The PDK used here is ASAP7 with modified .lib files: the timing, capacitance and power values were changed, while the .lef, .gds and wire RC files are unchanged. All results below are for the modified .lib, and differ from what the original PDK gives.

--- src/rtl/arbitro_rr4_if.sv ---
// Bus between the round-robin arbiter, its four input FIFOs and the
// downstream output FIFO. The master side is the arbiter itself.
interface arbitro_rr4_if #(
  parameter int WORD_SIZE = 12
);

  logic [WORD_SIZE-1:0] data_in_arb0;
  logic [WORD_SIZE-1:0] data_in_arb1;
  logic [WORD_SIZE-1:0] data_in_arb2;
  logic [WORD_SIZE-1:0] data_in_arb3;
  logic [3:0]           fifos_empty;
  logic                 fifo_almost_full;
  logic [3:0]           pop;
  logic [WORD_SIZE-1:0] data_out_arb;
  logic                 push;
  logic [4:0]           cuenta;
  logic [1:0]           estado;

  modport master (
    input  data_in_arb0, data_in_arb1, data_in_arb2, data_in_arb3,
    input  fifos_empty, fifo_almost_full,
    output pop, data_out_arb, push, cuenta, estado
  );

  modport slave (
    output data_in_arb0, data_in_arb1, data_in_arb2, data_in_arb3,
    output fifos_empty, fifo_almost_full,
    input  pop, data_out_arb, push, cuenta, estado
  );

endinterface

--- src/rtl/arbitro_rr4.sv ---
// Four-input round-robin arbiter. Moves one word per cycle from the
// first-word-fall-through input FIFOs into a downstream FIFO, starting the
// search at the index after the last one served. Backpressure from the
// downstream FIFO blocks any pop in the same cycle.
module arbitro_rr4 #(
  parameter int WORD_SIZE = 12
) (
  input  logic           clk,
  input  logic           reset,
  arbitro_rr4_if.master  bus
);

  typedef enum logic [1:0] {
    IDLE   = 2'b00,
    ACTIVE = 2'b01,
    STALL  = 2'b10,
    UNUSED = 2'b11
  } state_t;

  state_t               r_state;
  state_t               w_next_state;
  logic [1:0]           r_ptr;
  logic [4:0]           r_cuenta;
  logic                 r_push;
  logic [WORD_SIZE-1:0] r_data;

  logic                 w_any_ready;
  logic                 w_grant;
  logic [1:0]           w_sel;
  logic                 w_found;
  logic [WORD_SIZE-1:0] w_sel_data;

  assign w_any_ready = (bus.fifos_empty != 4'b1111);
  // No grant while reset is high, and backpressure always wins over data.
  assign w_grant     = !reset && !bus.fifo_almost_full && w_any_ready;

  // Rotating priority search: first non-empty FIFO starting at r_ptr.
  always_comb begin
    logic [1:0] w_idx;
    w_sel   = r_ptr;
    w_found = 1'b0;
    w_idx   = r_ptr;
    for (int k = 0; k < 4; k++) begin
      w_idx = r_ptr + 2'(k);
      if (!w_found && !bus.fifos_empty[w_idx]) begin
        w_sel   = w_idx;
        w_found = 1'b1;
      end
    end
  end

  // Head word of the selected FIFO.
  always_comb begin
    w_sel_data = bus.data_in_arb0;
    case (w_sel)
      2'd0:    w_sel_data = bus.data_in_arb0;
      2'd1:    w_sel_data = bus.data_in_arb1;
      2'd2:    w_sel_data = bus.data_in_arb2;
      default: w_sel_data = bus.data_in_arb3;
    endcase
  end

  // State register.
  always_ff @(posedge clk) begin
    if (reset) r_state <= IDLE;
    else       r_state <= w_next_state;
  end

  // Next state depends only on the inputs; the unused code falls out naturally.
  always_comb begin
    w_next_state = IDLE;
    if (bus.fifo_almost_full) w_next_state = STALL;
    else if (w_any_ready)     w_next_state = ACTIVE;
    else                      w_next_state = IDLE;
  end

  // Output decode: one-hot pop of the selected FIFO during a grant cycle.
  always_comb begin
    bus.pop = 4'b0000;
    if (w_grant) bus.pop = 4'b0001 << w_sel;
  end

  // Registered datapath: capture the popped word, advance pointer and count.
  always_ff @(posedge clk) begin
    if (reset) begin
      r_data   <= '0;
      r_push   <= 1'b0;
      r_ptr    <= 2'd0;
      r_cuenta <= 5'd0;
    end else if (w_grant) begin
      r_data   <= w_sel_data;
      r_push   <= 1'b1;
      r_ptr    <= w_sel + 2'd1;
      r_cuenta <= r_cuenta + 5'd1;
    end else begin
      r_push   <= 1'b0;
    end
  end

  assign bus.data_out_arb = r_data;
  assign bus.push         = r_push;
  assign bus.cuenta       = r_cuenta;
  assign bus.estado       = r_state;

endmodule

--- src/flat_wrapper.sv ---
// flat-port wrapper written by rule: the top's interface ports become plain ports
module arbitro_rr4_flat 
#(
  parameter int WORD_SIZE = 12
)
  (clk, reset, bus_data_in_arb0, bus_data_in_arb1, bus_data_in_arb2, bus_data_in_arb3, bus_fifos_empty, bus_fifo_almost_full, bus_pop, bus_data_out_arb, bus_push, bus_cuenta, bus_estado);
  arbitro_rr4_if #(.WORD_SIZE(WORD_SIZE)) bus_i ();
  input  logic clk;
  input  logic reset;
  input wire logic [$bits(bus_i.data_in_arb0)-1:0] bus_data_in_arb0;
  input wire logic [$bits(bus_i.data_in_arb1)-1:0] bus_data_in_arb1;
  input wire logic [$bits(bus_i.data_in_arb2)-1:0] bus_data_in_arb2;
  input wire logic [$bits(bus_i.data_in_arb3)-1:0] bus_data_in_arb3;
  input wire logic [$bits(bus_i.fifos_empty)-1:0] bus_fifos_empty;
  input wire logic [$bits(bus_i.fifo_almost_full)-1:0] bus_fifo_almost_full;
  output wire logic [$bits(bus_i.pop)-1:0] bus_pop;
  output wire logic [$bits(bus_i.data_out_arb)-1:0] bus_data_out_arb;
  output wire logic [$bits(bus_i.push)-1:0] bus_push;
  output wire logic [$bits(bus_i.cuenta)-1:0] bus_cuenta;
  output wire logic [$bits(bus_i.estado)-1:0] bus_estado;
  assign bus_i.data_in_arb0 = bus_data_in_arb0;
  assign bus_i.data_in_arb1 = bus_data_in_arb1;
  assign bus_i.data_in_arb2 = bus_data_in_arb2;
  assign bus_i.data_in_arb3 = bus_data_in_arb3;
  assign bus_i.fifos_empty = bus_fifos_empty;
  assign bus_i.fifo_almost_full = bus_fifo_almost_full;
  assign bus_pop = bus_i.pop;
  assign bus_data_out_arb = bus_i.data_out_arb;
  assign bus_push = bus_i.push;
  assign bus_cuenta = bus_i.cuenta;
  assign bus_estado = bus_i.estado;
  arbitro_rr4 #(.WORD_SIZE(WORD_SIZE)) u_core (.clk(clk), .reset(reset), .bus(bus_i));
endmodule
--- config.mk ---
export PLATFORM = asap7
export DESIGN_NAME = arbitro_rr4_flat
export DESIGN_NICKNAME = d
export VERILOG_FILES = /design/src/rtl/arbitro_rr4_if.sv /design/src/rtl/arbitro_rr4.sv /design/src/flat_wrapper.sv
export SDC_FILE = /design/constraint.sdc
export NUM_CORES = 1
export LEC_CHECK = 0
export BUFFER_PORTS_ARGS = -buffer_cell BUFx2_ASAP7_75t_R
export CORE_MARGIN = 1.2
export CORE_UTILIZATION = 43
export CORNER = WC
export DETAILED_ROUTE_END_ITERATION = 16
export GPL_ROUTABILITY_DRIVEN = 0
export PLACE_DENSITY = 0.87
export SETUP_SLACK_MARGIN = 40.0
export SLEW_MARGIN = 20
export SYNTH_ARGS = -nofsm -noshare
export SYNTH_HDL_FRONTEND = slang
export SYNTH_SLANG_ARGS = --single-unit
export WC_NLDM_LIB_FILES = /design/modified/asap7sc7p5t_AO_RVT_SS_nldm_211120.lib /design/modified/asap7sc7p5t_INVBUF_RVT_SS_nldm_220122.lib /design/modified/asap7sc7p5t_OA_RVT_SS_nldm_211120.lib /design/modified/asap7sc7p5t_SIMPLE_RVT_SS_nldm_211120.lib /design/modified/asap7sc7p5t_SEQ_RVT_SS_nldm_220123.lib
--- constraint.sdc ---
# times in ps, capacitances in fF
create_clock -name clk -period 240 [get_ports clk]
set_input_delay 24 -clock clk [delete_from_list [all_inputs] [get_ports clk]]
set_output_delay 24 -clock clk [all_outputs]
set_load 5 [all_outputs]
--- asap7_excerpts/config.mk ---
# Some lines of asap7/config.mk
# The design's config.mk overrides what is set with ?=.
export DONT_USE_CELLS          = *x1p*_ASAP7* *xp*_ASAP7*
export DONT_USE_CELLS          += SDF* ICG*
export IO_PLACER_H             ?= M4
export IO_PLACER_V             ?= M5
export MIN_ROUTING_LAYER       ?= M2
export MIN_CLK_ROUTING_LAYER   ?= M4
export MAX_ROUTING_LAYER       ?= M7
--- asap7_excerpts/tech.lef ---
# Some lines of asap7/lef/asap7_tech_1x_201209.lef
LAYER M2
  TYPE ROUTING ;
  DIRECTION HORIZONTAL ;
  WIDTH 0.018 ;
  PITCH 0.045 0.036 ;
END M2
LAYER M3
  TYPE ROUTING ;
  DIRECTION VERTICAL ;
  PITCH 0.036 ;
  WIDTH 0.018 ;
END M3
LAYER M4
  TYPE ROUTING ;
  DIRECTION HORIZONTAL ;
  PITCH 0.048 ;
  WIDTH 0.024 ;
END M4
LAYER M5
  TYPE ROUTING ;
  DIRECTION VERTICAL ;
  PITCH 0.048 ;
  WIDTH 0.024 ;
END M5
LAYER M6
  TYPE ROUTING ;
  DIRECTION HORIZONTAL ;
  PITCH 0.064 ;
  WIDTH 0.032 ;
END M6
LAYER M7
  TYPE ROUTING ;
  DIRECTION VERTICAL ;
  PITCH 0.064 ;
  WIDTH 0.032 ;
  TYPE ROUTING ;
  DIRECTION VERTICAL ;
END M7
# Some lines of asap7/lef/asap7sc7p5t_28_R_1x_220121a.lef
SITE asap7sc7p5t
  CLASS CORE ;
  SIZE 0.054 BY 0.270 ;
END asap7sc7p5t
--- asap7_excerpts/setRC.tcl ---
# Some lines of asap7/setRC.tcl
# Resistance in kohm and capacitance in fF, per um of wire. Final timing uses extracted values instead.
set_layer_rc -layer M2 -resistance 4.62311E-02 -capacitance 1.84542E-01
set_layer_rc -layer M3 -resistance 3.63251E-02 -capacitance 1.53955E-01
set_layer_rc -layer M4 -resistance 2.03083E-02 -capacitance 1.89434E-01
set_layer_rc -layer M5 -resistance 1.93005E-02 -capacitance 1.71593E-01
set_layer_rc -layer M6 -resistance 1.18619E-02 -capacitance 1.76146E-01
set_layer_rc -layer M7 -resistance 1.25311E-02 -capacitance 1.47030E-01
set_wire_rc -signal -resistance 3.23151E-02 -capacitance 1.73323E-01
set_wire_rc -clock -resistance 5.13971E-02 -capacitance 1.44549E-01
--- asap7_excerpts/modified/cells.lib ---
/* modified .lib (not the original values) */
/* An excerpt, not the whole library; the values are the modified ones that the flow read. It holds,
   for a selection of cell families, the type with the most instances after synthesis (run 1). Some
   cells of the worst setup path after layout (run 1) are included. Some of that path's arcs have
   their delay table, with only the index points near the path's slews and loads. Of an arc's
   conditions, only those that set its delay on the path are kept. Further tables are examples, with
   their first few index points only. All files have the units and conditions of the first. Other
   cells, attributes and tables are omitted. */
/* /design/modified/asap7sc7p5t_AO_RVT_SS_nldm_211120.lib (modified) */
library (asap7sc7p5t_AO_RVT_SS_nldm_211120) {
  delay_model : table_lookup;
  capacitive_load_unit (1,ff);
  leakage_power_unit : "1pW";
  time_unit : "1ps";
  voltage_unit : "1V";
  nom_voltage : 0.63;
  lu_table_template (delay_template_7x7_x1) {
    variable_1 : input_net_transition;
    variable_2 : total_output_net_capacitance;
  }
  cell (AO221x1_ASAP7_75t_R) {
    area : 0.1458;
    leakage_power () {
      value : 1055.8;
    }
    pin (Y) {
      direction : output;
      function : "(A1 * A2) + (B1 * B2) + (C)";
    }
    pin (A1) {
      direction : input;
      capacitance : 0.502728;
      rise_capacitance : 0.499467;
      fall_capacitance : 0.502728;
    }
    pin (A2) {
      direction : input;
      capacitance : 0.465368;
      rise_capacitance : 0.464323;
      fall_capacitance : 0.465368;
    }
    pin (B1) {
      direction : input;
      capacitance : 0.556204;
      rise_capacitance : 0.556077;
      fall_capacitance : 0.556204;
    }
    pin (B2) {
      direction : input;
      capacitance : 0.51872;
      rise_capacitance : 0.51872;
      fall_capacitance : 0.514015;
    }
    pin (C) {
      direction : input;
      capacitance : 0.515079;
      rise_capacitance : 0.510261;
      fall_capacitance : 0.515079;
    }
  }
  cell (AO31x2_ASAP7_75t_R) {
    area : 0.23328;
    pin (Y) {
      direction : output;
      function : "(A1 * A2 * A3) + (B)";
      timing () {
        related_pin : "A1";
        timing_sense : positive_unate;
        timing_type : combinational;
        cell_fall (delay_template_7x7_x1) {
          index_1 ("5, 10");
          index_2 ("1.44, 2.88");
          values ( \
            "21.7837, 25.4339", \
            "22.8232, 26.4786" \
          );
        }
      }
    }
    pin (A1) {
      direction : input;
      capacitance : 1.17858;
      rise_capacitance : 1.16866;
      fall_capacitance : 1.17858;
    }
    pin (A2) {
      direction : input;
      capacitance : 1.09504;
      rise_capacitance : 1.09504;
      fall_capacitance : 1.09235;
    }
    pin (A3) {
      direction : input;
      capacitance : 1.08431;
      rise_capacitance : 1.08431;
      fall_capacitance : 1.079;
    }
    pin (B) {
      direction : input;
      capacitance : 0.988103;
      rise_capacitance : 0.988103;
      fall_capacitance : 0.98762;
    }
  }
}
/* /design/modified/asap7sc7p5t_INVBUF_RVT_SS_nldm_220122.lib (modified) */
library (asap7sc7p5t_INVBUF_RVT_SS_nldm_211120) {
  lu_table_template (delay_template_7x7_x1) {
    variable_1 : input_net_transition;
    variable_2 : total_output_net_capacitance;
  }
  cell (BUFx2_ASAP7_75t_R) {
    area : 0.0729;
    leakage_power () {
      value : 1546.44;
    }
    pin (Y) {
      direction : output;
      function : "A";
    }
    pin (A) {
      direction : input;
      capacitance : 0.46598;
      rise_capacitance : 0.46598;
      fall_capacitance : 0.465865;
    }
  }
  cell (BUFx3_ASAP7_75t_R) {
    area : 0.08748;
    pin (Y) {
      direction : output;
      function : "A";
      timing () {
        related_pin : "A";
        timing_sense : positive_unate;
        timing_type : combinational;
        cell_fall (delay_template_7x7_x1) {
          index_1 ("10, 20");
          index_2 ("1.44, 2.88");
          values ( \
            "17.9738, 20.2766", \
            "20.4588, 22.7639" \
          );
        }
      }
    }
    pin (A) {
      direction : input;
      capacitance : 0.54069;
      rise_capacitance : 0.540644;
      fall_capacitance : 0.54069;
    }
  }
  cell (INVx1_ASAP7_75t_R) {
    area : 0.04374;
    leakage_power () {
      value : 671.8;
    }
    pin (Y) {
      direction : output;
      function : "!A";
    }
    pin (A) {
      direction : input;
      capacitance : 0.688732;
      rise_capacitance : 0.688732;
      fall_capacitance : 0.687953;
    }
  }
  cell (INVx2_ASAP7_75t_R) {
    area : 0.05832;
    pin (Y) {
      direction : output;
      function : "!A";
      timing () {
        related_pin : "A";
        timing_sense : negative_unate;
        timing_type : combinational;
        cell_fall (delay_template_7x7_x1) {
          index_1 ("40, 80");
          index_2 ("1.44, 2.88");
          values ( \
            "12.4737, 16.6678", \
            "16.8386, 22.7986" \
          );
        }
      }
    }
    pin (A) {
      direction : input;
      capacitance : 1.32014;
      rise_capacitance : 1.32014;
      fall_capacitance : 1.3181;
    }
  }
}
/* /design/modified/asap7sc7p5t_OA_RVT_SS_nldm_211120.lib (modified) */
library (asap7sc7p5t_OA_RVT_SS_nldm_211120) {
  lu_table_template (delay_template_7x7_x1) {
    variable_1 : input_net_transition;
    variable_2 : total_output_net_capacitance;
  }
  power_lut_template (power_template_7x7_x1) {
    variable_1 : input_transition_time;
    variable_2 : total_output_net_capacitance;
  }
  cell (OA21x2_ASAP7_75t_R) {
    area : 0.10206;
    leakage_power () {
      value : 3444.04;
    }
    pin (Y) {
      direction : output;
      function : "(A1 * B) + (A2 * B)";
      internal_power () {
        related_pin : "B";
        when : "(!A1 * A2)";
        rise_power (power_template_7x7_x1) {
          index_1 ("5, 10, 20");
          index_2 ("1.44, 2.88, 5.76");
          values ( \
            "0.198222, 0.206929, 0.215042", \
            "0.195448, 0.203849, 0.212102", \
            "0.190764, 0.198372, 0.206613" \
          );
        }
      }
    }
    pin (A1) {
      direction : input;
      capacitance : 0.420664;
      rise_capacitance : 0.416831;
      fall_capacitance : 0.420664;
    }
    pin (A2) {
      direction : input;
      capacitance : 0.445198;
      rise_capacitance : 0.445198;
      fall_capacitance : 0.444559;
    }
    pin (B) {
      direction : input;
      capacitance : 0.435919;
      rise_capacitance : 0.435919;
      fall_capacitance : 0.430949;
    }
  }
  cell (OA22x2_ASAP7_75t_R) {
    area : 0.1458;
    pin (Y) {
      direction : output;
      function : "(A1 * B1) + (A1 * B2) + (A2 * B1) + (A2 * B2)";
      timing () {
        related_pin : "A2";
        timing_sense : positive_unate;
        timing_type : combinational;
        when : "(!A1 * B1 * !B2)";
        cell_fall (delay_template_7x7_x1) {
          index_1 ("5, 10");
          index_2 ("2.88, 5.76, 11.52");
          values ( \
            "30.7637, 37.1371, 48.0654", \
            "31.613, 37.9875, 48.9181" \
          );
        }
      }
    }
    pin (A1) {
      direction : input;
      capacitance : 0.414517;
      rise_capacitance : 0.411135;
      fall_capacitance : 0.414517;
    }
    pin (A2) {
      direction : input;
      capacitance : 0.4458;
      rise_capacitance : 0.445746;
      fall_capacitance : 0.4458;
    }
    pin (B1) {
      direction : input;
      capacitance : 0.377815;
      rise_capacitance : 0.377815;
      fall_capacitance : 0.377494;
    }
    pin (B2) {
      direction : input;
      capacitance : 0.420939;
      rise_capacitance : 0.420939;
      fall_capacitance : 0.416676;
    }
  }
}
/* /design/modified/asap7sc7p5t_SIMPLE_RVT_SS_nldm_211120.lib (modified) */
library (asap7sc7p5t_SIMPLE_RVT_SS_nldm_211120) {
  lu_table_template (delay_template_7x7_x1) {
    variable_1 : input_net_transition;
    variable_2 : total_output_net_capacitance;
  }
  power_lut_template (power_template_7x7_x1) {
    variable_1 : input_transition_time;
    variable_2 : total_output_net_capacitance;
  }
  cell (AND2x2_ASAP7_75t_R) {
    area : 0.08748;
    leakage_power () {
      value : 2506.89;
    }
    pin (Y) {
      direction : output;
      function : "(A * B)";
      internal_power () {
        related_pin : "B";
        rise_power (power_template_7x7_x1) {
          index_1 ("5, 10");
          index_2 ("1.44, 2.88");
          values ( \
            "0.20133, 0.210102", \
            "0.198867, 0.207059" \
          );
        }
      }
    }
    pin (A) {
      direction : input;
      capacitance : 0.371422;
      rise_capacitance : 0.371422;
      fall_capacitance : 0.362838;
    }
    pin (B) {
      direction : input;
      capacitance : 0.407022;
      rise_capacitance : 0.406607;
      fall_capacitance : 0.407022;
    }
  }
  cell (AND2x4_ASAP7_75t_R) {
    area : 0.1458;
    pin (Y) {
      direction : output;
      function : "(A * B)";
      timing () {
        related_pin : "A";
        timing_sense : positive_unate;
        timing_type : combinational;
        cell_rise (delay_template_7x7_x1) {
          index_1 ("5, 10, 20");
          index_2 ("2.88, 5.76");
          values ( \
            "16.1612, 19.4835", \
            "16.9964, 20.3097", \
            "18.5287, 21.84" \
          );
        }
      }
    }
    pin (A) {
      direction : input;
      capacitance : 0.790835;
      rise_capacitance : 0.790835;
      fall_capacitance : 0.774611;
    }
    pin (B) {
      direction : input;
      capacitance : 0.759345;
      rise_capacitance : 0.758897;
      fall_capacitance : 0.759345;
    }
  }
  cell (NAND2x1_ASAP7_75t_R) {
    area : 0.08748;
    leakage_power () {
      value : 683.333;
    }
    pin (Y) {
      direction : output;
      function : "(!A) + (!B)";
      timing () {
        related_pin : "A";
        timing_sense : negative_unate;
        timing_type : combinational;
        cell_rise (delay_template_7x7_x1) {
          index_1 ("5, 10");
          index_2 ("0.72, 1.44, 2.88");
          values ( \
            "10.5673, 13.9181, 20.4784", \
            "11.7281, 15.1076, 21.6952" \
          );
        }
      }
    }
    pin (A) {
      direction : input;
      capacitance : 1.03589;
      rise_capacitance : 1.03589;
      fall_capacitance : 0.99951;
    }
    pin (B) {
      direction : input;
      capacitance : 1.03538;
      rise_capacitance : 1.03527;
      fall_capacitance : 1.03538;
    }
  }
  cell (NOR2x1_ASAP7_75t_R) {
    area : 0.08748;
    leakage_power () {
      value : 1366.06;
    }
    pin (Y) {
      direction : output;
      function : "(!A * !B)";
    }
    pin (A) {
      direction : input;
      capacitance : 0.996617;
      rise_capacitance : 0.967878;
      fall_capacitance : 0.996617;
    }
    pin (B) {
      direction : input;
      capacitance : 1.01299;
      rise_capacitance : 1.01299;
      fall_capacitance : 1.01117;
    }
  }
  cell (NOR2x2_ASAP7_75t_R) {
    area : 0.1458;
    pin (Y) {
      direction : output;
      function : "(!A * !B)";
      timing () {
        related_pin : "A";
        timing_sense : negative_unate;
        timing_type : combinational;
        cell_rise (delay_template_7x7_x1) {
          index_1 ("5, 10");
          index_2 ("1.44, 2.88");
          values ( \
            "7.59688, 10.167", \
            "8.48001, 11.068" \
          );
        }
      }
    }
    pin (A) {
      direction : input;
      capacitance : 1.91874;
      rise_capacitance : 1.86405;
      fall_capacitance : 1.91874;
    }
    pin (B) {
      direction : input;
      capacitance : 2.04285;
      rise_capacitance : 2.04285;
      fall_capacitance : 2.04018;
    }
  }
  cell (OR4x1_ASAP7_75t_R) {
    area : 0.10206;
    leakage_power () {
      value : 1229.21;
    }
    pin (Y) {
      direction : output;
      function : "(A) + (B) + (C) + (D)";
      timing () {
        related_pin : "A";
        timing_sense : positive_unate;
        timing_type : combinational;
        cell_rise (delay_template_7x7_x1) {
          index_1 ("5, 10");
          index_2 ("0.72, 1.44");
          values ( \
            "13.5332, 16.959", \
            "14.8488, 18.2752" \
          );
        }
      }
    }
    pin (A) {
      direction : input;
      capacitance : 0.504129;
      rise_capacitance : 0.504129;
      fall_capacitance : 0.501565;
    }
    pin (B) {
      direction : input;
      capacitance : 0.463991;
      rise_capacitance : 0.458168;
      fall_capacitance : 0.463991;
    }
    pin (C) {
      direction : input;
      capacitance : 0.460326;
      rise_capacitance : 0.453132;
      fall_capacitance : 0.460326;
    }
    pin (D) {
      direction : input;
      capacitance : 0.477701;
      rise_capacitance : 0.468915;
      fall_capacitance : 0.477701;
    }
  }
  cell (XNOR2x1_ASAP7_75t_R) {
    area : 0.17496;
    leakage_power () {
      value : 4553.37;
    }
    pin (Y) {
      direction : output;
      function : "(A * B) + (!A * !B)";
      timing () {
        related_pin : "A";
        timing_sense : positive_unate;
        timing_type : combinational;
        when : "B";
        cell_rise (delay_template_7x7_x1) {
          index_1 ("5, 10");
          index_2 ("0.72, 1.44, 2.88");
          values ( \
            "17.5484, 19.6628, 23.1285", \
            "18.4404, 20.5057, 24.0984" \
          );
        }
      }
    }
    pin (A) {
      direction : input;
      capacitance : 1.29558;
      rise_capacitance : 1.28447;
      fall_capacitance : 1.29558;
    }
    pin (B) {
      direction : input;
      capacitance : 1.30379;
      rise_capacitance : 1.29843;
      fall_capacitance : 1.30379;
    }
  }
}
/* /design/modified/asap7sc7p5t_SEQ_RVT_SS_nldm_220123.lib (modified) */
library (asap7sc7p5t_SEQ_RVT_SS_nldm_220123) {
  lu_table_template (delay_template_7x7) {
    variable_1 : input_net_transition;
    variable_2 : total_output_net_capacitance;
  }
  power_lut_template (passive_power_template_7x1) {
    variable_1 : input_transition_time;
  }
  cell (DFFHQNx1_ASAP7_75t_R) {
    area : 0.2916;
    leakage_power () {
      value : 3053.79;
    }
    pin (QN) {
      direction : output;
      function : "IQN";
      timing () {
        related_pin : "CLK";
        timing_sense : non_unate;
        timing_type : rising_edge;
        cell_rise (delay_template_7x7) {
          index_1 ("40, 80");
          index_2 ("1.44, 2.88, 5.76");
          values ( \
            "48.8455, 55.7277, 67.3393", \
            "54.5434, 61.4273, 73.04" \
          );
        }
      }
    }
    pin (CLK) {
      direction : input;
      capacitance : 0.455571;
      rise_capacitance : 0.455498;
      fall_capacitance : 0.455571;
      internal_power () {
        when : "(!D * !QN)";
        fall_power (passive_power_template_7x1) {
          index_1 ("5, 10, 20");
          values ( \
            "0.442276, 0.440215, 0.4362" \
          );
        }
      }
    }
    pin (D) {
      direction : input;
      capacitance : 0.535221;
      rise_capacitance : 0.535221;
      fall_capacitance : 0.52903;
    }
    ff (IQN,IQNN) {
      clocked_on : "CLK";
      next_state : "!D";
    }
  }
}
The following results are with the modified .lib, not the original.
## Yosys cells after proc, flatten, opt, wreduce, memory -nomap -nowiden

Cells that the tools add are included.

- Flip-flop bits (word level): 22
- Latch bits: 0
- Memory bits (writable): 0
- ROM bits: 0
- Input bits: 55
- Output and inout bits: 24
- Logic and storage cells: 52
- Memories: 0

- $add $sub $neg: 5
- Multipliers: 0
- Div/mod/pow operators: 0
- Order comparisons: 4
- Equality and inequality tests: 3
- Shift-type cells: 1
- Muxes and demuxes: 19
- Bitwise gates (word level): 0
- Reductions and logical operators: 14

Operators with widths:

| operator | count |
|---|---|
| 12-bit one-hot mux with 3 select lines | 1 |
| 2-bit by 3-bit < comparator with 1-bit output, second input constant | 4 |
| 1-bit two-way mux | 9 |
| 1-bit binary-select mux with 2-bit select | 4 |
| 2-bit two-way mux | 4 |
| 1-bit zero test | 7 |
| 5-bit by 1-bit adder with 5-bit output, second input constant | 1 |
| 1-bit logical AND | 5 |
| 2-bit by 1-bit adder with 2-bit output, second input constant | 2 |
| 2-bit adder, second input constant | 2 |
| 4-bit two-way mux | 1 |
| 4-bit != test, second input constant | 1 |
| 1-bit by 2-bit << shifter with 4-bit output, first input constant | 1 |
| 2-bit by 1-bit equality test with 1-bit output, second input constant | 1 |
| 2-bit equality test, second input constant | 1 |
| 2-bit zero test | 1 |
| 2-bit OR reduction | 1 |

## Logic depth before layout (Yosys ltp)

Gate-level depths: netlist (run 1).

- Depth in word-level cells: 14
- Gate-level depth with buffers: 8
- Mapped depth without buffers: 6

## Least setup slack after synthesis (run 1)

No wires, ideal clock.

- Path type: register to register
- Start point: register u_core.r_ptr[1]
- End point: register u_core.r_data[2] (netlist: u_core.bus.data_out_arb[2])
- Setup time: 4.1 ps
- Arrival time: 255.0 ps
- Required time: 235.9 ps
- Path slack: -19.0 ps
- Stages on the path, launching flop included: 9
- Buffers on the path: 2
- Period minus slack after synthesis: 259.0 ps
- Cells stage by stage: DFFHQNx1 INVx2 AO22x2 AO221x1 BUFx6f AND2x2 OA21x2 OA21x2 BUFx3

- Longest elaborated chain between the ends: 14
- Elaborated cells between the ends (all ways): 29
- Those cells by class: 3 x add/sub; 2 x eq/ne; 15 x mux; 9 x reduce/logical

Ends and longest elaborated chain:

| item | line | RTL |
|---|---|---|
| from (decl) | arbitro_rr4.sv:22 | `logic [1:0] r_ptr;` |
| from (signal assigned) | arbitro_rr4.sv:93 | `r_ptr <= w_sel + 2'd1;` |
| 2-bit by 1-bit adder with 2-bit output | arbitro_rr4.sv:44 | `w_idx = r_ptr + 2'(k);` |
| 1-bit binary-select mux with 2-bit select | arbitro_rr4.sv:45 | `if (!w_found && !bus.fifos_empty[w_idx]) begin` |
| 1-bit two-way mux (not written as such) | arbitro_rr4.sv:45 |  |
| 1-bit zero test | arbitro_rr4.sv:45 |  |
| 1-bit logical AND | arbitro_rr4.sv:45 |  |
| 1-bit two-way mux | arbitro_rr4.sv:45 |  |
| 1-bit zero test | arbitro_rr4.sv:45 |  |
| 1-bit logical AND | arbitro_rr4.sv:45 |  |
| 1-bit two-way mux | arbitro_rr4.sv:45 |  |
| 1-bit zero test | arbitro_rr4.sv:45 |  |
| 1-bit logical AND | arbitro_rr4.sv:45 |  |
| 2-bit two-way mux (*) | arbitro_rr4.sv:45 |  |
| 2-bit equality test, or another cell as far along | arbitro_rr4.sv:55 | `case (w_sel)` |
| 12-bit one-hot mux with 3 select lines (*) | arbitro_rr4.sv:55 |  |
| to (signal assigned) | arbitro_rr4.sv:91 | `r_data <= w_sel_data;` |
| to (decl) | arbitro_rr4.sv:25 | `logic [WORD_SIZE-1:0] r_data;` |

Mark *: on every way between the ends. The rest lies on a longest branch, timed or not. The select of a mux whose other input is x is not followed.
A chain may end at the register's enable or synchronous reset.

## Final worst setup path (run 1)

- Start point: register u_core.r_ptr[1]
- End point: output port bus_pop[2]

- Longest elaborated chain between the ends: 14
- Elaborated cells between the ends (all ways): 27
- Those cells by class: 3 x add/sub; 1 x shift; 15 x mux; 8 x reduce/logical

Ends and longest elaborated chain:

| item | line | RTL |
|---|---|---|
| 2-bit by 1-bit adder with 2-bit output | arbitro_rr4.sv:44 |  |
| 1-bit binary-select mux with 2-bit select | arbitro_rr4.sv:45 |  |
| 1-bit two-way mux (not written as such) | arbitro_rr4.sv:45 |  |
| 1-bit zero test | arbitro_rr4.sv:45 |  |
| 1-bit logical AND | arbitro_rr4.sv:45 |  |
| 1-bit two-way mux | arbitro_rr4.sv:45 |  |
| 1-bit zero test | arbitro_rr4.sv:45 |  |
| 1-bit logical AND | arbitro_rr4.sv:45 |  |
| 1-bit two-way mux | arbitro_rr4.sv:45 |  |
| 1-bit zero test | arbitro_rr4.sv:45 |  |
| 1-bit logical AND | arbitro_rr4.sv:45 |  |
| 2-bit two-way mux (*) | arbitro_rr4.sv:45 |  |
| 1-bit by 2-bit << shifter with 4-bit output (*) | arbitro_rr4.sv:80 | `if (w_grant) bus.pop = 4'b0001 << w_sel;` |
| 4-bit two-way mux (*) | arbitro_rr4.sv:80 |  |
| to (decl) | flat_wrapper.sv:16 | `output wire logic [$bits(bus_i.pop)-1:0] bus_pop;` |

Marks and branches as above.

## Use of the excerpt's cells after synthesis (run 1)

Instances and area:

| cell | count | total area (sq um) |
|---|---|---|
| AND2x2 | 27 | 2.362 |
| INVx1 | 25 | 1.094 |
| OA21x2 | 23 | 2.347 |
| DFFHQNx1 | 22 | 6.415 |
| AO221x1 | 13 | 1.895 |
| BUFx2 | 11 | 0.802 |
| NOR2x1 | 9 | 0.787 |
| BUFx3 | 7 | 0.612 |
| NAND2x1 | 5 | 0.437 |
| INVx2 | 2 | 0.117 |
| AO31x2 | 1 | 0.233 |
| XNOR2x1 | 1 | 0.175 |
| OA22x2 | 1 | 0.146 |
| OR4x1 | 1 | 0.102 |
| types not in the excerpt (11) | 40 | 4.024 |
| all cells | 188 | 21.549 |

## Cell delays on the worst setup path of the routed design (run 1)

Loads are pin plus wire capacitance. Wire resistance can move a delay away from a plain table lookup.

- Path type: register to output
- Clock arrival at the launching flip-flop: 47.0 ps

Arcs:

| cell | timing arc | edges | input wire delay (ps) | input slew (ps) | fanout | output load (fF) | cell delay (ps) | output arrival (ps) |
|---|---|---|---|---|---|---|---|---|
| DFFHQNx1 | CLK to QN | rise to rise | 0.0 | 40.6 | 5 | 4.15 | 60.8 | 107.9 |
| INVx2 | A to Y | rise to fall | 0.2 | 42.9 | 2 | 1.45 | 12.8 | 120.9 |
| BUFx3 | A to Y | fall to fall | 0.1 | 12.9 | 2 | 1.69 | 19.1 | 140.1 |
| AO31x2 | A1 to Y | fall to fall | 0.1 | 9.1 | 1 | 0.59 | 20.5 | 160.6 |
| OA22x2 | A2 to Y | fall to fall | 0.1 | 8.0 | 4 | 4.22 | 34.0 | 194.6 |
| BUFx6f | A to Y | fall to fall | 0.3 | 24.2 | 2 | 2.68 | 20.4 | 215.3 |
| NOR2x2 | A to Y | fall to rise | 0.2 | 8.1 | 2 | 1.78 | 8.7 | 224.2 |
| AND2x4 | A to Y | rise to rise | 0.2 | 13.1 | 1 | 1.07 | 15.4 | 239.7 |
| BUFx6f | A to Y | rise to rise | 0.1 | 6.9 | 1 | 5.23 | 16.3 | 256.2 |

- Arrival time: 256.7 ps
- Required time: 216.0 ps
- Path slack: -40.7 ps

The following results are with the modified .lib, not the original.
==> results_dict.tcl, run 1 <==
set metrics [dict create \
    status "complete, but fails checks" \
    violations "setup timing" \
    yosysTopAreaCellShare_pct 29.8 \
    num_antenna_cells 0 \
    cp.arrival_ps 257 \
    synth_top_cell_by_area "DFFHQNx1" \
    htree_levels 1 \
    netlist_top_cells_area "DFFHQNx1 30%, AND2x2 11%, OA21x2 11%" \
    layout-area-overhead-vs-synth_pct 47.1 \
    drc 0 \
    drtIter0Drc 59 \
    cts.clk_slew.worst_paths_ps 41 \
    ant_nets 0 \
    maxCapViolCount 0 \
    worst_path_most_repeated_cell "BUFx6f" \
    syn_inst 188 \
    die_w_um 9.48 \
    numClockSinks 22 \
    hpwl_um 448 \
    dp_cells 321 \
    grt_usage_pct 7.69 \
    cellPowerDensity_nw_per_um2 8610 \
    pre_cts_ws_ps -13.7 \
    cts_tree "done" \
    period_share_pct 117 \
    rsz0062_at_grt "true" \
    hold_viol_final 0 \
    max_slew_margin_pct 78.3 \
    viasPerCell 6.05 \
    leakage_nw 417 \
    fmax_mhz 3560 \
    first_pass_iters 4 \
    yosysUniqueCellTypes 25 \
    instances_no_fill 338 \
    cpMaxStageDelayCell "DFFHQNx1" \
    worstPathRequired_ps 216 \
    ys_seq_area_share_pct 29.8 \
    endpoint_kind "primary output" \
    numCtsBuffers 3 \
    path_cells "INVx2 -> BUFx3 -> AO31x2 -> OA22x2 -> BUFx6f -> NOR2x2 -> AND2x4 -> BUFx6f" \
    first_global_vias 1986 \
    synth_nets 243 \
    ioPinCount 79 \
    ir_drop_uv 2290 \
    synth_warnings 1 \
    wire_per_inst_um 1.71 \
    insertion_delay_ps 47 \
    drive_above_1_share_pct 63.9 \
    clockBufferDepth 2 \
    grt_max_degree 13 \
    setup_slack_ps -40.7 \
    syn_area_per_cell_um2 0.115 \
    finalPower_mw 0.273 \
    grt_overflow_total 0 \
    io_buffer_count 78 \
    slew_violations 0 \
    syn-cell-area_um2 21.5 \
    slowest_delay_ps 61 \
    wl_um 577 \
    setup_violations 17 \
    worstMarginPinSlew_ps 69.3 \
    num_vias 2044 \
    die_h_um 9.48 \
    die-area_um2 89.9 \
    setup-tns-final_ps -548 \
    start_util_pct 45.5 \
    critPathMaxFanout 5 \
    rows 25 \
    grt_pass1_wl_um 869 \
    finalCriticalPeriod_ps 281 \
    cts_root_buffer "BUFx2" \
    critPathKind "reg -> out" \
    hold_class "in -> reg" \
    start_kind "register" \
    skew_ps 4.18 \
    core-area_um2 47.4 \
    ys_seq_elements 22 \
    nets 344 \
]
cells in the mapped netlist:
master / instances
OA211x2: 1
OA22x2: 1
AOI221x1: 1
XNOR2x1: 1
OR2x2: 1
AO31x2: 1
AO221x1: 13
INVx2: 2
AND2x2: 27
XNOR2x2: 1
DFFHQNx1: 22
AO22x2: 2
BUFx3: 7
INVx1: 25
AND3x1: 16
BUFx6f: 2
BUFx2: 11
OR3x1: 1
OAI21x1: 2
NOR2x1: 9
OA21x2: 23
OR4x1: 1
AND4x1: 1
NAND2x1: 5
AO21x1: 12
kinds of logic after synthesis:
group	Yosys count	share of synthesized area [%]
AO/OA/AOI/OAI	56	30.2
buffers and inverters	47	13.5
flip-flops	22	29.8
XOR/XNOR	2	1.56
AND/OR/NAND/NOR	61	24.9
placed cells by master (no fill, tap or decap), drive strengths merged:
master	instances
AO21	12
OAI21	2
OR3	1
AND4	1
NAND2	5
AOI221	1
OA21	23
AND2	27
OR2	1
AO221	13
INV	27
OA22	1
BUF	120
AND3	16
AO31	1
DFFHQN	22
NOR2	9
XNOR2	2
AO22	2
OA211	1
OR4	1
timing repair:
| item | 4_1_cts | 5_1_grt |
|---|---|---|
| pin swaps | 17 | 3 |
| hold buffers | 1 | 0 |
| hold endpoints to repair | 1 | 0 |
| setup endpoints to repair | 18 | 18 |
| resized for setup | 15 | 2 |
| cloned | 0 | 1 |
| setup buffers | 9 | 2 |
registers in the layout (all words and copies together) (netlist names):
signal,count
u_core.bus.estado,2
u_core.bus.push,1
u_core.bus.data_out_arb,12
u_core.bus.cuenta,5
u_core.r_ptr,2
per-layer routing:
metal  share of wire, %  wire length, µm  vias to the layer above  GRT usage, %
M1                    -                -                      824             -
M2                   32              185                     1021          15.0
M3                   46              268                      144          14.9
M4                  8.8               51                       55          1.79
M5                   12               72                        0          6.17
M6                    0                0                        0             0
M7                    0                0                        -             0
final cells by class:
type	instances	area, µm²
multi-input cells	119	12.5
fillers	251	15.7
well taps	50	1.46
clock buffers	4	0.335
repair buffers	116	9.74
flip-flops and latches	22	6.42
inverters	27	1.22
worst max-delay path: cells and delay by family, from the launching register on:
kind	cells	cell delay [ps]
AO/OA/AOI/OAI	2	54
buffers and inverters	4	69
flip-flops	1	61
AND/OR/NAND/NOR	2	24
power by group:
part | internal [mW] | switching (mW) | leakage [nW]
clock network | 0.0167 | 0.0261 | 3.87
logic | 0.0809 | 0.0513 | 354
registers | 0.0931 | 0.00428 | 59.4
per-stage QoR:
stage | area [µm²] | util [%] | hold WS (ps)
4_1_cts | 31.3 | 66.0 | 11.8
2_1_floorplan | 22.2 | - | 29.8
3_5_place_dp | 29.7 | 62.6 | 48.8
6_report | 31.7 | 66.9 | 12.5
5_1_grt | 31.7 | 66.9 | 10.3
3_3_place_gp | 29.7 | 62.6 | 49.0
final timing paths:
check | slack, ps | cells past startpoint | endpoint | startpoint
worst max-delay path | -41 | 8 | bus_pop[2] | u_core.r_ptr[1]
worst max register to register | -34 | 8 | u_core.bus.data_out_arb[10] | u_core.r_ptr[1]
worst min register to register | 56 | 2 | u_core.bus.cuenta[2] | u_core.bus.cuenta[2]
worst min-delay path | 13 | 3 | u_core.bus.estado[1] | bus_fifo_almost_full
(Power assumes the default switching activity.)
==> run 2: changes to the inputs <==
RECOVER_POWER = 50   (was default)
The following results are with the modified .lib, not the original.
==> results_dict.tcl, run 2 (synthesized netlist as in run 1, its figures left out) <==
set metrics [dict create \
    max_slew_margin_pct 78.8 \
    p_switching_mw 0.0816 \
    power_frac_clock_pct 15.7 \
    start_kind "register" \
    rsz0062_at_grt "true" \
    slowest_delay_ps 61 \
    timing.rr.start "u_core.r_ptr[1]" \
    drtIter0Drc 58 \
    hpwl_um 448 \
    ioPinCount 79 \
    wl_um 577 \
    cpMaxStageDelayCell "DFFHQNx1" \
    drive_above_1_share_pct 63.9 \
    fmax_mhz 3560 \
    crit_family "buffers and inverters" \
    pre_cts_ws_ps -13.7 \
    cp.depth 8 \
    setup_violations 17 \
    maxCapViolCount 0 \
    comb_power_share_pct 48.6 \
    period_share_pct 117 \
    finalCriticalPeriod_ps 281 \
    num_antenna_cells 0 \
    setup_slack_ps -40.7 \
    start_util_pct 45.5 \
    drc 0 \
    reg2reg_setup_slack_ps -34 \
    reg2regPathDepth 8 \
    first_pass_iters 4 \
    grt_pass1_wl_um 869 \
    die_w_um 9.48 \
    num_vias 2040 \
    cts_root_buffer "BUFx2" \
    leakage_nw 417 \
    hold_class "in -> reg" \
    numClockSinks 22 \
    grt_overflow_total 0 \
    cellPowerDensity_nw_per_um2 8610 \
    slew_violations 0 \
    grt_max_degree 13 \
    insertion_delay_ps 47 \
    status "complete, but fails checks" \
    fillers 252 \
    cts_tree "done" \
    first_global_vias 1986 \
    viasPerCell 6.04 \
    worstMarginPinSlew_ps 67.8 \
    die_h_um 9.48 \
    layout-area-overhead-vs-synth_pct 47.0 \
    layout_commonest_cell "BUFx2" \
    ant_nets 0 \
    die-area_um2 89.9 \
    worstPathRequired_ps 216 \
    crit_start "u_core.r_ptr[1]" \
    cts.clk_slew.worst_paths_ps 41 \
    fin_area_um2 31.7 \
    cp.arrival_ps 257 \
    critPathMaxFanout 5 \
    ir_drop_uv 2290 \
    core-area_um2 47.4 \
    routed-wl-m3_um 268 \
    worst_path_most_repeated_cell "BUFx6f" \
    power_frac_seq_pct 35.7 \
    largest_reg_flops 12 \
    layout_common_cells "80 x BUFx2, 29 x BUFx3, 26 x AND2x2" \
    clockBufferDepth 2 \
    nets 344 \
    critPathCapture "bus_pop[2]" \
    dr_wl_m4_um 51 \
    dp_cells 321 \
    internal_power_mw 0.191 \
    multiInputGateArea_um2 12.5 \
    numCtsBuffers 3 \
    placed_area_um2 29.7 \
    r2r-end "u_core.bus.data_out_arb[10]" \
    path_buf_inv 4 \
    switching_share_pct 29.9 \
    wl_m2_um 185 \
    grt_usage_pct 7.69 \
    rows 25 \
    critPathKind "reg -> out" \
    io_buffer_count 78 \
    instances_no_fill 338 \
    path_cells "INVx2 -> BUFx3 -> AO31x2 -> OA22x2 -> BUFx6f -> NOR2x2 -> AND2x4 -> BUFx6f" \
    endpoint_kind "primary output" \
    wire_per_inst_um 1.71 \
    htree_levels 1 \
    hold_viol_final 0 \
    seqCellArea_um2 6.42 \
    violations "setup timing" \
    skew_ps 4.18 \
]
==> run 2: changes by cell type in the layout (fill, tap and decap cells not counted) <==
cell and delta:
BUFx3 -1, BUFx2 +1
==> run 2: area by class of cell <==
type | instances | share of cell area (%)
inverter | 27 | 3.87
tap | 50 | 4.60
timing repair buffer | 116 | 30.7
clock buffer | 4 | 1.06
sequential | 22 | 20.2
multi-input combinational | 119 | 39.5
==> run 2: per-stage QoR <==
| stage | setup TNS [ps] | utilization (%) | hold WS [ps] | total power [mW] |
|---|---|---|---|---|
| floorplan | -190 | - | 29.8 | 0.193 |
| global placement | -99.8 | 62.6 | 49.0 | 0.220 |
| detailed placement | -177 | 62.6 | 48.8 | 0.221 |
| CTS | -455 | 66.0 | 11.8 | 0.269 |
| global route | -707 | 66.9 | 10.3 | 0.281 |
| finish | -548 | 66.9 | 12.5 | 0.273 |
==> run 2: worst register-to-register path, stage by stage (launching register included) <==
cell and delay (ps):
DFFHQNx1 61, INVx2 13, AO22x2 33, AO221x1 46, BUFx6f 23, BUFx3 21, AND3x1 14, OA21x2 25
AO221x1 36
==> run 2: worst min path at each step <==
stage                               from                   end  cells after the start
finish              bus_fifo_almost_full  u_core.bus.estado[1]                      3
floorplan           bus_fifo_almost_full  u_core.bus.estado[1]                      1
global route        bus_fifo_almost_full  u_core.bus.estado[1]                      3
CTS                 bus_fifo_almost_full  u_core.bus.estado[1]                      3
global placement    bus_fifo_almost_full  u_core.bus.estado[1]                      2
detailed placement  bus_fifo_almost_full  u_core.bus.estado[1]                      2
==> run 2: power by group through the flow <==
stage | combinational, mW | clock (mW) | sequential (mW)
after global routing | 0.137 | 0.0464 | 0.0978
after floorplan | 0.0928 | 0 | 0.100
after detailed placement | 0.120 | 0 | 0.101
after global placement | 0.119 | 0 | 0.101
final | 0.132 | 0.0428 | 0.0975
after CTS | 0.129 | 0.0430 | 0.0974
==> run 2: repair_timing <==
| item | CTS | global route |
|---|---|---|
| hold buffers | 1 | 0 |
| hold endpoints to repair | 1 | 0 |
| gates cloned | 0 | 1 |
| pin swaps | 17 | 3 |
| endpoints found under the setup margin | 18 | 18 |
| resized for setup | 15 | 2 |
| setup buffers | 9 | 2 |
==> run 2: per-layer routing <==
layer	share of wire [%]	GRT usage, %	vias to the layer above
M1	-	-	824
M3	46	14.9	144
M6	0	0	0
M4	8.8	1.79	55
M5	12	6.17	0
M2	32	15.0	1017
M7	0	0	-
==> run 3: changes to the inputs <==
PLACE_DENSITY = 0.77   (was 0.87)
The following results are with the modified .lib, not the original.
==> results_dict.tcl, run 3 (synthesized netlist as in run 1, its figures left out) <==
set metrics [dict create \
    status "complete, but fails checks" \
    violations "setup timing" \
    htree_levels 1 \
    grt_max_degree 14 \
    cts_root_buffer "BUFx2" \
    core-area_um2 47.4 \
    critPathKind "reg -> out" \
    drc 0 \
    crit_family "compound AO/OA/AOI/OAI gates" \
    grt_pass1_wl_um 897 \
    max_slew_margin_pct 73.9 \
    leakage_nw 451 \
    reg2regPathDepth 10 \
    layout_commonest_cell "BUFx2" \
    fmax_mhz 3490 \
    cellPowerDensity_nw_per_um2 8590 \
    ir_drop_uv 2560 \
    nets 351 \
    holdPathStages 3 \
    ant_nets 0 \
    first_pass_iters 4 \
    power_frac_seq_pct 34.0 \
    cpMaxStageDelayCell "DFFHQNx1" \
    wire_per_inst_um 1.72 \
    rsz0062_at_grt "true" \
    instances_no_fill 345 \
    path_buf_inv 3 \
    wl_um 592 \
    layout_common_cells "79 x BUFx2, 24 x INVx1, 24 x AND2x2, 24 x BUFx3, 23 x OA21x2" \
    num_vias 2066 \
    finalPower_mw 0.286 \
    setup_slack_ps -46.5 \
    layout-area-overhead-vs-synth_pct 54.5 \
    setup_violations 18 \
    die-area_um2 89.9 \
    viasPerCell 5.99 \
    dr_wl_m4_um 57 \
    switching_share_pct 30.6 \
    ioPinCount 79 \
    m2_usage_pct 15.3 \
    grt_use_m4_pct 2.07 \
    skew_ps 4.99 \
    hold_class "in -> reg" \
    numCtsBuffers 3 \
    io_buffer_count 78 \
    hpwl_um 440 \
    rows 25 \
    insertion_delay_ps 49 \
    start_util_pct 45.5 \
    start_kind "register" \
    internal_power_mw 0.198 \
    p_switching_mw 0.0875 \
    num_antenna_cells 0 \
    numClockSinks 22 \
    grtUsagem3_pct 15.0 \
    drtIter0Drc 26 \
    maxCapViolCount 0 \
    cp.arrival_ps 263 \
    drive_above_1_share_pct 64.7 \
    power_frac_clock_pct 14.5 \
    slowest_delay_ps 59 \
    worstMarginPinSlew_ps 83.5 \
    cts.clk_slew.worst_paths_ps 46 \
    path_cells "INVx2 -> AO22x2 -> AO221x1 -> BUFx3 -> NOR2x1 -> AND2x2 -> BUFx6f" \
    endpoint_kind "primary output" \
    die_h_um 9.48 \
    routed-wl-m3_um 272 \
    first_global_vias 2070 \
    largest_reg_flops 12 \
    grt_overflow_total 0 \
    wl_m2_um 194 \
    finalCriticalPeriod_ps 286 \
    critPathMaxFanout 4 \
    grt_usage_pct 7.85 \
    worstPathRequired_ps 216 \
    period_share_pct 119 \
    hold_viol_final 0 \
    cts_tree "done" \
    die_w_um 9.48 \
    fillers 247 \
    grt.busiest_layer "M2" \
    dp_cells 319 \
    comb_power_share_pct 51.5 \
    slew_violations 0 \
    fin_hold_ws_ps 9.50 \
    clockBufferDepth 2 \
    cp.depth 7 \
]
[run 3: changes by cell type in the layout (fill, tap and decap cells not counted)]
cell,previous run,this run
BUFx2,80,79
AND2x2,26,24
BUFx12f,1,3
INVx3,0,1
BUFx6f,9,17
AND2x4,1,3
BUFx4f,1,3
BUFx3,29,24
[run 3: worst paths after layout]
check                                     startpoint                    endpoint  slack, ps
worst min-delay path            bus_fifo_almost_full        u_core.bus.estado[1]          9
worst min register to register  u_core.bus.cuenta[2]        u_core.bus.cuenta[2]         55
worst max register to register       u_core.r_ptr[1]  u_core.bus.data_out_arb[7]        -39
worst max-delay path                 u_core.r_ptr[1]                  bus_pop[3]        -46
[run 3: cell type report]
class	instances	area (µm²)	area share, %
Multi-Input combinational cell	119	12.6	38.0
Timing Repair Buffer	123	11.3	33.8
Sequential cell	22	6.42	19.3
Tap cell	50	1.46	4.38
Inverter	27	1.22	3.68
Clock buffer	3	0.219	0.657
Clock inverter	1	0.0729	0.219
[run 3: repair_timing]
item                       in CTS  in global routing
setup endpoints to repair      18                 18
setup buffers                  12                  7
resized for setup              27                  8
cloned                          2                  0
hold endpoints to repair        1                  0
hold buffers                    1                  0
pin swaps                      10                 24
[run 3: per-stage QoR]
stage | cell area (µm²) | setup slack, ps | TNS, ps | util [%]
finish | 33.3 | -46.5 | -590 | 70.2
global route | 33.3 | -57.7 | -745 | 70.2
CTS | 32.3 | -43.1 | -367 | 68.1
detailed placement | 29.7 | -11.2 | -112 | 62.6
global placement | 29.7 | -8.16 | -76.9 | 62.6
floorplan | 22.2 | -18.7 | -190 | -
[run 3: power groups by stage]
stage,registers (mW),clock network [mW],logic [mW]
floorplan,0.100,0,0.0928
global placement,0.101,0,0.120
detailed placement,0.101,0,0.120
CTS,0.0973,0.0417,0.138
global route,0.0977,0.0449,0.152
finish,0.0973,0.0415,0.147
[run 3: worst reg2reg max path, stage by stage, from the launching register on]
cell and delay [ps]:
DFFHQNx1 59, INVx2 12, AO22x2 32, AO221x1 42
BUFx3 23, BUFx3 18, BUFx6f 15, BUFx6f 16
AND2x2 16, OA21x2 25, OA21x2 25
[run 3: per-layer routing]
layer,up-vias,share of wire [%]
M1,838,-
M2,1012,33
M3,162,46
M4,54,9.6
M5,0,11
M6,0,0
M7,-,0
